==> src/rtl/btb_pkg.sv <==
// Shared types and constants for the BTB update scheduler and its pending-update FIFO.
package btb_pkg;

  localparam int BTB_PC_W        = 32;
  localparam int BTB_ENTRY_COUNT = 16;
  localparam int BTB_IDX_W       = $clog2(BTB_ENTRY_COUNT);
  localparam int BTB_FIFO_DEPTH  = 4;

  typedef struct packed {
    logic [BTB_PC_W-1:0]  pc;
    logic [BTB_PC_W-1:0]  target;
    logic                 taken;
    logic                 hit;
    logic [BTB_IDX_W-1:0] hit_idx;
  } btb_upd_t;

  typedef enum logic [0:0] {
    S_IDLE  = 1'b0,
    S_SWEEP = 1'b1
  } btb_state_e;

  // Entry indices wrap naturally because ENTRY_COUNT is a power of two.
  function automatic logic [BTB_IDX_W-1:0] btb_idx_inc(input logic [BTB_IDX_W-1:0] idx);
    return idx + BTB_IDX_W'(1);
  endfunction

endpackage

==> src/rtl/btb_upd_fifo.sv <==
// Pending-update queue: synchronous FIFO of btb_upd_t with flush and full/empty flags.
module btb_upd_fifo
  import btb_pkg::*;
#(
  parameter int DEPTH = BTB_FIFO_DEPTH
) (
  input  logic     clk,
  input  logic     rst_n,
  input  logic     push,
  input  btb_upd_t push_data,
  input  logic     pop,
  input  logic     flush,
  output btb_upd_t head,
  output logic     full,
  output logic     empty
);

  localparam int AW = $clog2(DEPTH);

  btb_upd_t      mem_r [DEPTH];
  logic [AW:0]   wr_ptr_r;
  logic [AW:0]   rd_ptr_r;
  logic          do_push_s;
  logic          do_pop_s;

  // Pointers carry one extra wrap bit so full and empty can be told apart.
  assign empty     = (wr_ptr_r == rd_ptr_r);
  assign full      = (wr_ptr_r[AW] != rd_ptr_r[AW]) &&
                     (wr_ptr_r[AW-1:0] == rd_ptr_r[AW-1:0]);
  assign head      = mem_r[rd_ptr_r[AW-1:0]];
  assign do_push_s = push && !full;
  assign do_pop_s  = pop && !empty;

  // Pointer update; a flush drops everything including a same-cycle push.
  always_ff @(posedge clk) begin
    if (!rst_n) begin
      wr_ptr_r <= {(AW+1){1'b0}};
      rd_ptr_r <= {(AW+1){1'b0}};
    end else if (flush) begin
      wr_ptr_r <= {(AW+1){1'b0}};
      rd_ptr_r <= {(AW+1){1'b0}};
    end else begin
      if (do_push_s) begin
        wr_ptr_r <= wr_ptr_r + (AW+1)'(1);
      end
      if (do_pop_s) begin
        rd_ptr_r <= rd_ptr_r + (AW+1)'(1);
      end
    end
  end

  // Storage write; contents need no reset since the pointers gate visibility.
  always_ff @(posedge clk) begin
    if (do_push_s) begin
      mem_r[wr_ptr_r[AW-1:0]] <= push_data;
    end
  end

endmodule

==> src/rtl/btb_update_sched.sv <==
// Sequences the BTB write port: queued refresh/allocate updates and the invalidate-all sweep.
// Optional statistics counters are built when BTB_UPDATE_SCHED_STATS_EN is defined.
module btb_update_sched
  import btb_pkg::*;
#(
  parameter int TAG_WIDTH   = 32,
  parameter int PC_WIDTH    = BTB_PC_W,
  parameter int ENTRY_COUNT = BTB_ENTRY_COUNT,
  parameter int FIFO_DEPTH  = BTB_FIFO_DEPTH
) (
  input  logic                           clk,
  input  logic                           rst_n,
  input  logic                           upd_valid,
  output logic                           upd_ready,
  input  logic [PC_WIDTH-1:0]            upd_pc,
  input  logic [PC_WIDTH-1:0]            upd_target,
  input  logic                           upd_taken,
  input  logic                           upd_hit,
  input  logic [$clog2(ENTRY_COUNT)-1:0] upd_hit_idx,
  input  logic                           inv_req,
  output logic                           inv_busy,
  output logic                           wr_en,
  output logic [$clog2(ENTRY_COUNT)-1:0] wr_idx,
  output logic [TAG_WIDTH-1:0]           wr_tag,
  output logic [PC_WIDTH-1:0]            wr_target,
  output logic                           wr_taken,
  output logic                           wr_valid
`ifdef BTB_UPDATE_SCHED_STATS_EN
  ,
  output logic [31:0]                    stat_alloc_cnt,
  output logic [31:0]                    stat_upd_cnt
`endif
);

  localparam int IDX_W = $clog2(ENTRY_COUNT);

  btb_state_e        state_r;
  logic [IDX_W-1:0]  victim_ptr_r;
  logic [IDX_W-1:0]  sweep_idx_r;
  btb_upd_t          push_data_s;
  btb_upd_t          head_s;
  logic              fifo_full_s;
  logic              fifo_empty_s;
  logic              push_s;
  logic              pop_s;
  logic              flush_s;

  assign upd_ready = (state_r == S_IDLE) && !fifo_full_s;
  assign push_s    = upd_valid && upd_ready;
  // A pending invalidate wins over the pop; the queue is discarded instead.
  assign flush_s   = (state_r == S_IDLE) && inv_req;
  assign pop_s     = (state_r == S_IDLE) && !inv_req && !fifo_empty_s;

  assign push_data_s.pc      = upd_pc;
  assign push_data_s.target  = upd_target;
  assign push_data_s.taken   = upd_taken;
  assign push_data_s.hit     = upd_hit;
  assign push_data_s.hit_idx = upd_hit_idx;

  btb_upd_fifo #(
    .DEPTH (FIFO_DEPTH)
  ) u_fifo (
    .clk       (clk),
    .rst_n     (rst_n),
    .push      (push_s),
    .push_data (push_data_s),
    .pop       (pop_s),
    .flush     (flush_s),
    .head      (head_s),
    .full      (fifo_full_s),
    .empty     (fifo_empty_s)
  );

  // Control FSM and registered write-port outputs.
  always_ff @(posedge clk) begin
    if (!rst_n) begin
      state_r      <= S_IDLE;
      victim_ptr_r <= {IDX_W{1'b0}};
      sweep_idx_r  <= {IDX_W{1'b0}};
      inv_busy     <= 1'b0;
      wr_en        <= 1'b0;
      wr_idx       <= {IDX_W{1'b0}};
      wr_tag       <= {TAG_WIDTH{1'b0}};
      wr_target    <= {PC_WIDTH{1'b0}};
      wr_taken     <= 1'b0;
      wr_valid     <= 1'b0;
    end else begin
      wr_en <= 1'b0;
      case (state_r)
        S_IDLE: begin
          if (inv_req) begin
            state_r     <= S_SWEEP;
            sweep_idx_r <= {IDX_W{1'b0}};
            inv_busy    <= 1'b1;
          end else if (pop_s) begin
            wr_en     <= 1'b1;
            wr_tag    <= head_s.pc[TAG_WIDTH-1:0];
            wr_target <= head_s.target;
            wr_taken  <= head_s.taken;
            wr_valid  <= 1'b1;
            if (head_s.hit) begin
              wr_idx <= head_s.hit_idx;
            end else begin
              wr_idx       <= victim_ptr_r;
              victim_ptr_r <= btb_idx_inc(victim_ptr_r);
            end
          end else begin
            state_r <= S_IDLE;
          end
        end
        S_SWEEP: begin
          wr_en     <= 1'b1;
          wr_idx    <= sweep_idx_r;
          wr_tag    <= {TAG_WIDTH{1'b0}};
          wr_target <= {PC_WIDTH{1'b0}};
          wr_taken  <= 1'b0;
          wr_valid  <= 1'b0;
          if (sweep_idx_r == IDX_W'(ENTRY_COUNT - 1)) begin
            state_r      <= S_IDLE;
            inv_busy     <= 1'b0;
            victim_ptr_r <= {IDX_W{1'b0}};
          end else begin
            sweep_idx_r <= btb_idx_inc(sweep_idx_r);
          end
        end
        default: begin
          state_r  <= S_IDLE;
          inv_busy <= 1'b0;
        end
      endcase
    end
  end

`ifdef BTB_UPDATE_SCHED_STATS_EN
  // Counts only queue-driven writes; sweep writes are excluded.
  always_ff @(posedge clk) begin
    if (!rst_n) begin
      stat_alloc_cnt <= 32'd0;
      stat_upd_cnt   <= 32'd0;
    end else if (pop_s) begin
      if (head_s.hit) begin
        stat_upd_cnt <= stat_upd_cnt + 32'd1;
      end else begin
        stat_alloc_cnt <= stat_alloc_cnt + 32'd1;
      end
    end else begin
      stat_alloc_cnt <= stat_alloc_cnt;
      stat_upd_cnt   <= stat_upd_cnt;
    end
  end
`endif

endmodule
==> config.mk <==
export PLATFORM = asap7
export DESIGN_NAME = btb_update_sched
export DESIGN_NICKNAME = d
export VERILOG_FILES = /design/src/rtl/btb_pkg.sv /design/src/rtl/btb_upd_fifo.sv /design/src/rtl/btb_update_sched.sv
export SDC_FILE = /design/constraint.sdc
export NUM_CORES = 1
export LEC_CHECK = 0
export BUFFER_PORTS_ARGS = -buffer_cell BUFx2_ASAP7_75t_R
export CAP_MARGIN = 5
export CORE_MARGIN = 1.2
export CORE_UTILIZATION = 55
export CORNER = WC
export DETAILED_ROUTE_END_ITERATION = 7
export PLACE_DENSITY = 0.76
export SLEW_MARGIN = 20
export SYNTH_ARGS = -nofsm -noshare
export SYNTH_HDL_FRONTEND = slang
export SYNTH_SLANG_ARGS = --single-unit
==> constraint.sdc <==
# times in ps, capacitances in fF
create_clock -name clk -period 940 [get_ports clk]
set_input_delay 188 -clock clk [delete_from_list [all_inputs] [get_ports clk]]
set_output_delay 188 -clock clk [all_outputs]
set_load 2 [all_outputs]
### Word level (Yosys, flattened, before mapping)

Memories as Yosys holds them, arrays and structs flattened. A register that Yosys moved wholly into a read port is not among the register bits.
Cells that the tools add are included.

* bits in registers: 87
* word-level logic and storage cells: 82
* RAM bits: 280
* input port bits: 74
* memories kept: 1

Memories
* u_fifo.mem_r: depth 4, width 70, read ports 1, clocked after Yosys merged registers in 1, write ports 1, RTL line btb_upd_fifo.sv:20 `btb_upd_t mem_r [DEPTH];`

* multiplexer cells: 37
* reductions and logical operators: 16
* $add $sub $neg: 4
* eq/ne operators: 10
* bitwise logic cells: 2

Operators with widths (number)
* 2-to-1 mux 32 bit: 4
* case mux 32 bit (2 select lines): 2
* 2-to-1 mux 4 bit: 9
* case mux 4 bit (2 select lines): 3
* 2-to-1 mux 1 bit: 12
* case mux 1 bit (2 select lines): 5
* adder 4 x 1 -> 4 bit, second input constant: 2
* logical AND 1 bit: 8
* inequality test 2 bit, second input constant: 4
* adder 3 x 1 -> 3 bit, second input constant: 2
* AND reduction 2 bit: 3
* equality test 4 bit, second input constant: 1
* 2-to-1 mux 2 bit: 2
* inequality test 2 x 1 -> 1 bit, second input constant: 2
* AND reduction 4 bit: 1
* equality test 3 bit: 1
* logical NOT 1 bit: 3
* equality test 2 bit: 1
* inverter 1 bit: 2
* OR reduction 2 bit: 1
* inequality test 1 bit: 1

### Logic depth before layout (Yosys ltp)

Gate-level depths: netlist of the first run.

* word-level depth: 8
* gate-level depth with buffers: 9

### Modules after synthesis

A second synthesis of the first run with hierarchy kept.

* cells, all modules: 2052
* area, all modules: 250.936 um2

By module, submodules not included
* btb_upd_fifo: cells each 1602, area an instance 198.186 um2, instances 1, seq. area each 83.981 um2
* btb_update_sched: cells each 450, area an instance 52.750 um2, instances 1, seq. area each 23.620 um2

### Worst setup path before layout of the first run

OpenSTA, ideal clock, no wires.

* path kind: register to output
* from: register u_fifo.wr_ptr_r[1]
* to: output upd_ready
* cell stages (with the launch flop): 5
* required time: 752.0 ps
* slack: 457.3 ps
* arrival time: 294.7 ps
* path buffers: 2
* path through: DFFHQNx1 -> XOR2x2 -> OA31x2 -> BUFx3 -> BUFx2

* word-level cells in the longest chain between the ends: 4

RTL lines
* from (decl): RTL line btb_upd_fifo.sv:21 `logic [AW:0] wr_ptr_r;`
* from (signal assigned): RTL line btb_upd_fifo.sv:37 `wr_ptr_r <= {(AW+1){1'b0}};`
* from (signal assigned): RTL line btb_upd_fifo.sv:40 `wr_ptr_r <= {(AW+1){1'b0}};`
* from (signal assigned): RTL line btb_upd_fifo.sv:44 `wr_ptr_r <= wr_ptr_r + (AW+1)'(1);`
* equality test 2 bit: RTL line btb_upd_fifo.sv:29 `(wr_ptr_r[AW-1:0] == rd_ptr_r[AW-1:0]);`
* logical AND 1 bit: RTL line btb_upd_fifo.sv:28 `assign full = (wr_ptr_r[AW] != rd_ptr_r[AW]) &&`
* logical NOT 1 bit: RTL line btb_update_sched.sv:48 `assign upd_ready = (state_r == S_IDLE) && !fifo_full_s;`
* logical AND 1 bit: RTL line btb_update_sched.sv:48
* to (decl): RTL line btb_update_sched.sv:14 `output logic upd_ready,`

Every way passes these cells.

### Worst setup path after layout of the first run

* from: register u_fifo.wr_ptr_r[1]
* to: memory u_fifo.mem_r[1][59] (netlist name)

* word-level cells in the longest chain between the ends: 8

RTL lines
* equality test 2 bit: RTL line btb_upd_fifo.sv:29
* logical AND 1 bit: RTL line btb_upd_fifo.sv:28
* logical NOT 1 bit: RTL line btb_upd_fifo.sv:31, btb_update_sched.sv:48
* logical AND 1 bit: RTL line btb_update_sched.sv:48
* logical AND 1 bit: RTL line btb_update_sched.sv:49 `assign push_s = upd_valid && upd_ready;`
* logical AND 1 bit: RTL line btb_upd_fifo.sv:31 `assign do_push_s = push && !full;`
* 2-to-1 mux 1 bit: RTL line btb_upd_fifo.sv:54 `if (do_push_s) begin`
* 2-to-1 mux 1 bit (not written as such): RTL line btb_upd_fifo.sv:55 `mem_r[wr_ptr_r[AW-1:0]] <= push_data;`
* to (decl): RTL line btb_upd_fifo.sv:20

Several ways; a longest one is shown, not always the timed one.

==> results of run 1 <==
-- metal layers --
| layer | GRT usage | share of wire |
|---|---|---|
| M7 | 0 | 0 |
| M3 | 0.2002 | 0.47 |
| M5 | 0.02653 | 0.037 |
| M4 | 0.03238 | 0.11 |
| M2 | 0.2399 | 0.39 |
| M6 | 0 | 0 |
-- metrics by stage --
step,worst slack (ps),hold WS (ps)
after global placement,275.1,75.00
after detailed placement,258.8,75.79
after floorplan,457.3,73.16
after CTS,248.3,72.84
after global routing,224.3,64.80
final,234.8,75.59
-- critical path: cells and delay by family, from the launching register on --
| family | cells | cell delay [ps] |
|---|---|---|
| flops | 1 | 105 |
| xor+xnor | 1 | 68 |
| buf+inv | 2 | 217 |
| simple gates | 2 | 125 |
| compound gates | 2 | 129 |
-- sequential cells by signal, summed over array words and instances (netlist names), 3 cells and up, named ones only --
name,flops
sweep_idx_r,4
u_fifo.mem_r,280
u_fifo.rd_ptr_r,3
u_fifo.wr_ptr_r,3
victim_ptr_r,4
wr_idx,4
wr_tag,32
wr_target,32
-- synthesized netlist by cell type --
| library cell | number |
|---|---|
| AND3x1 | 6 |
| AO32x1 | 49 |
| OA211x2 | 94 |
| OR2x2 | 50 |
| AO221x1 | 4 |
| AO21x1 | 262 |
| INVx1 | 174 |
| BUFx6f | 10 |
| BUFx4f | 3 |
| DFFHQNx1 | 369 |
| XOR2x2 | 6 |
| AND2x2 | 34 |
| AO211x2 | 2 |
| NAND2x1 | 166 |
| AO31x2 | 1 |
| BUFx10 | 1 |
| AND4x1 | 4 |
| NOR2x1 | 146 |
| OR4x1 | 3 |
| AOI21x1 | 5 |
| BUFx2 | 163 |
| OAI21x1 | 122 |
| OR3x1 | 8 |
| OA21x2 | 111 |
| NOR3x1 | 2 |
| XNOR2x2 | 3 |
| BUFx3 | 9 |
| BUFx12f | 4 |
| OA31x2 | 2 |
| OAI22x1 | 3 |
| AOI211x1 | 2 |
| OR5x1 | 1 |
-- report_power, final --
group,switching [mW],internal (mW),leakage [nW],total [mW]
logic,0.0752,0.108,1940,0.185
clock network,0.122,0.156,185,0.278
registers,0.0538,0.495,1060,0.549
-- layout make-up --
cell class | count | area share
Sequential cell | 369 | 0.4277
Multi-Input combinational cell | 1086 | 0.4240
Timing Repair Buffer | 179 | 0.05938
Clock buffer | 72 | 0.04078
Inverter | 174 | 0.03053
Tap cell | 152 | 0.01761
-- kinds of logic after synthesis --
group,count (synthesis),synth area share
AO/OA/AOI/OAI,657,0.2872
XOR/XNOR,9,0.006074
buffers and inverters,364,0.09822
flip-flops,369,0.4528
AND/OR/NAND/NOR,420,0.1558
-- how the worst max path moves through the flow --
stage | from | end | slack, ps
after global routing | u_fifo.wr_ptr_r[0] | u_fifo.mem_r[1][59] | 224
after floorplan | u_fifo.wr_ptr_r[1] | upd_ready | 457
after detailed placement | u_fifo.wr_ptr_r[1] | u_fifo.mem_r[1][50] | 259
after global placement | u_fifo.wr_ptr_r[1] | u_fifo.mem_r[1][56] | 275
after CTS | u_fifo.wr_ptr_r[1] | u_fifo.mem_r[1][50] | 248
final | u_fifo.wr_ptr_r[1] | u_fifo.mem_r[1][59] | 235
==> run summary, run 1 <==
status = complete, no violations
syn nets = 1893
Die W = 23.19 um
RSZ-0062 raised after global routing = false
Slew Viols, Final = 0
Skew-Pair Late Insertion Delay = 146 ps
CP endpoint kind = flop
Layout area overhead = 5.908%
multi-input gate area in the final layout = 106.7 um^2
I/O Buffers = 146
Post-CTS Setup Inserts = 0
R2R Setup Slk = 235 ps
P_leak = 3192 nW
wire length per cell = 2.248 um
max-cap viol count = 0
top cell type's share of synthesized area = 0.4528
CTS tree = done
CP Data Arrival Time = 839 ps
synthesized cell area = 237.7 um^2
Hold Buf Count CTS = 0
die span in y = 23.19 um
Min-Delay Path Class = reg2reg
WHS Endpoint = u_fifo.mem_r[2][55]
fin nets = 1929
cell count of the worst reg-to-reg path = 7
hold depth = 1
most frequent cells in the layout = DFFHQNx1 (367), AO21x1 (262), BUFx2 (174)
placed instance area = 240.3 um^2
M2 WL = 1769 um
Final Wtd Congestion = 0.5359
Core Util, Final = 0.5915
Netlist cell types = 32
Clock Pin Slew Worst Setup and Hold Paths = 22 ps
Setup TNS Final = 0 ps
Req. time, crit path = 1074 ps
reg2reg start = u_fifo.wr_ptr_r[1]
Overflow after GRT = 0
reg2reg end = u_fifo.mem_r[1][59]
Seq cells post-synth = 369
slowest stage delay, CP = 129 ps
largest net degree at the start of global routing = 86
routed length on M4 = 483 um
startpoint class of the critical path = flop
First DRT Iteration DRCs = 351
sequential area share after synthesis = 0.4528
M3 wire length = 2144 um
most common cell after layout, fill and taps aside = DFFHQNx1
Worst Path Class, Setup = reg2reg
CTS root buf = BUFx4
Placed Cells = 1956
total area of sequential cells = 107.7 um^2
num rows = 76
relative slew slack = 0.2435
clk sink count = 369
Max VDD drop = 1.525 mV
Synth Warn # = 1
Fillers = 2231
GRT Overall Usage = 0.1020
post-synth top area cell = DFFHQNx1
vias in the first global route = 14160
post-CTS sizing = 0
Max Clock Freq = 1418 MHz
Layout Cell Area excl Fill = 251.7 um^2
vias post-DR = 15280
die area = 537.6 um^2
core area = 425.5 um^2
crit path max-delay cell type = BUFx2
post-route ant nets = 0
H-tree depth = 2
Num CTS Buffers = 45
syn_area_per_cell = 0.1307 um^2
first-pass GRT wire length = 7185 um
first-pass detailed-route iteration total = 4
Setup violations, final = 0
total power = 1.013 mW
hold path startpoint = u_fifo.mem_r[2][55]
Post-Syn Instances = 1819
Tcrit/Tclk final = 0.7502
Vias/cell = 7.520
final cell count without fillers = 2032
worst path cell trace = XOR2x2, OA31x2, BUFx2, AND4x1, BUFx5, NOR2x1, AO21x1
final hold violations = 0
Synth area leaders = DFFHQNx1 (45%), AO21x1 (9.6%), NAND2x1 (6.1%)
Starting Density = 0.5585
skew final = 9.946 ps
Detailed Place HPWL = 2939 um
share of layout cells above drive strength 1 = 0.2968
Tmin final = 705.2 ps
I/O Pins = 147
Routed WL = 4567 um
pwr dens = 4024 mW/mm^2
Inserted Diodes = 0
CP Max Fanout = 58
measured slew at the worst slew-check pin = 242.1 ps
Max clock buf depth = 3
DRC = 0
Power figures use the tool's default switching activity.
==> run 2: changes to the inputs <==
Clock period 940 ps to 661 ps, I/O delays scaled along.
==> run summary, run 2 (synthesis results as in run 1) <==
status = complete, no violations
die span in y = 23.19 um
clk sink count = 369
Slew Viols, Final = 0
Fillers = 2188
post-route ant nets = 0
DRC = 0
cell count of the worst reg-to-reg path = 6
Min-Delay Path Class = in2reg
most frequent cells in the layout = DFFHQNx1 (367), AO21x1 (262), BUFx2 (179)
first-pass GRT wire length = 7330 um
Inserted Diodes = 0
CP Data Arrival Time = 494 ps
measured slew at the worst slew-check pin = 253.6 ps
CTS root buf = BUFx4
wire length per cell = 2.285 um
vias post-DR = 15490
fin nets = 1931
reg2reg start = u_fifo.wr_ptr_r[1]
num rows = 76
CP Launch Point = u_fifo.wr_ptr_r[1]
largest net degree at the start of global routing = 110
Setup violations, final = 0
relative slew slack = 0.2076
pwr dens = 5759 mW/mm^2
startpoint class of the critical path = flop
Layout area overhead = 6.000%
Tmin final = 626.7 ps
worst path cell trace = XOR2x2, OA31x2, BUFx3, BUFx2
crit path max-delay cell type = DFFHQNx1
GRT Overall Usage = 0.1038
Max clock buf depth = 3
Max VDD drop = 2.270 mV
CP endpoint kind = output port
skew final = 12.79 ps
hold path startpoint = upd_pc[31]
Skew-Pair Late Insertion Delay = 151 ps
Overflow after GRT = 0
slowest stage delay, CP = 104 ps
RSZ-0062 raised after global routing = false
max reg flops = 280
Final Wtd Congestion = 0.5256
vias in the first global route = 14400
P_leak = 3181 nW
first-pass detailed-route iteration total = 4
H-tree depth = 2
Clock Pin Slew Worst Setup and Hold Paths = 24 ps
total power = 1.451 mW
Vias/cell = 7.582
core area = 425.5 um^2
most common cell after layout, fill and taps aside = DFFHQNx1
Hold Buf Count CTS = 0
final hold violations = 0
CP Max Fanout = 16
I/O Buffers = 146
CTS tree = done
Req. time, crit path = 529 ps
Worst Path Class, Setup = reg2out
Routed WL = 4668 um
Num CTS Buffers = 45
share of layout cells above drive strength 1 = 0.3009
max-cap viol count = 0
Tcrit/Tclk final = 0.9480
Die W = 23.19 um
First DRT Iteration DRCs = 314
hold depth = 2
Starting Density = 0.5585
Max Clock Freq = 1596 MHz
die area = 537.6 um^2
I/O Pins = 147
Setup TNS Final = 0 ps
Detailed Place HPWL = 2891 um
==> run 2: changes by cell type in the layout (fill, tap and decap cells not counted), sizes merged <==
cell  previous run  this run
BUF            251       260
INV            174       176
==> run 2: critical path, delay by kind of cell, from the launching register on <==
family,cells,cell delay [ps]
XOR/XNOR,1,67
buffers and inverters,2,109
flip-flops,1,104
AO/OA/AOI/OAI,1,57
==> run 2: report_power, final <==
group	internal, mW	switching [mW]	total, mW
combinational	0.154	0.107	0.262
clock	0.229	0.180	0.408
sequential	0.703	0.0758	0.780
total	1.09	0.362	1.45
==> run 2: metal layers <==
metal	up-vias	GRT usage	routed length (um)
M1	6101	-	-
M2	8404	0.2457	1837
M3	826	0.2055	2188
M4	159	0.03043	471
M5	0	0.02593	171
M6	0	0	0
M7	-	0	0
==> run 2: through the flow <==
stage / setup WS, ps / util / std cells / cell area, um^2 / hold WS (ps)
floorplan: 205.1 / - / 1819 / 237.7 / 73.16
global placement: 153.9 / 0.5648 / 1960 / 240.3 / 74.99
detailed placement: 151.1 / 0.5648 / 1960 / 240.3 / 75.90
CTS: 4.787 / 0.5905 / 2041 / 251.3 / 12.96
global route: 4.605 / 0.5920 / 2043 / 251.9 / 3.757
finish: 34.34 / 0.5920 / 2043 / 251.9 / 21.29
==> run 2: final timing paths <==
| path | to | slack [ps] |
|---|---|---|
| worst max-delay path | upd_ready | 34 |
| worst min-delay path | u_fifo.mem_r[1][69] | 21 |
| worst max register to register | u_fifo.mem_r[2][52] | 138 |
| worst min register to register | u_fifo.mem_r[2][50] | 75 |
==> run 2: timing repair <==
item / CTS / global route
setup buffers: 0 / 0
setup endpoints to repair: 0 / 1
gates resized for setup: 0 / 1
==> run 2: area by class of cell <==
class | instances | area, um^2 | area share
Clock inverter | 2 | 0.1458 | 0.0005788
Inverter | 174 | 7.684 | 0.03050
Clock buffer | 79 | 10.77 | 0.04277
Tap cell | 152 | 4.432 | 0.01759
Sequential cell | 369 | 107.7 | 0.4274
Multi-Input combinational cell | 1086 | 106.7 | 0.4236
Timing Repair Buffer | 181 | 14.51 | 0.05759
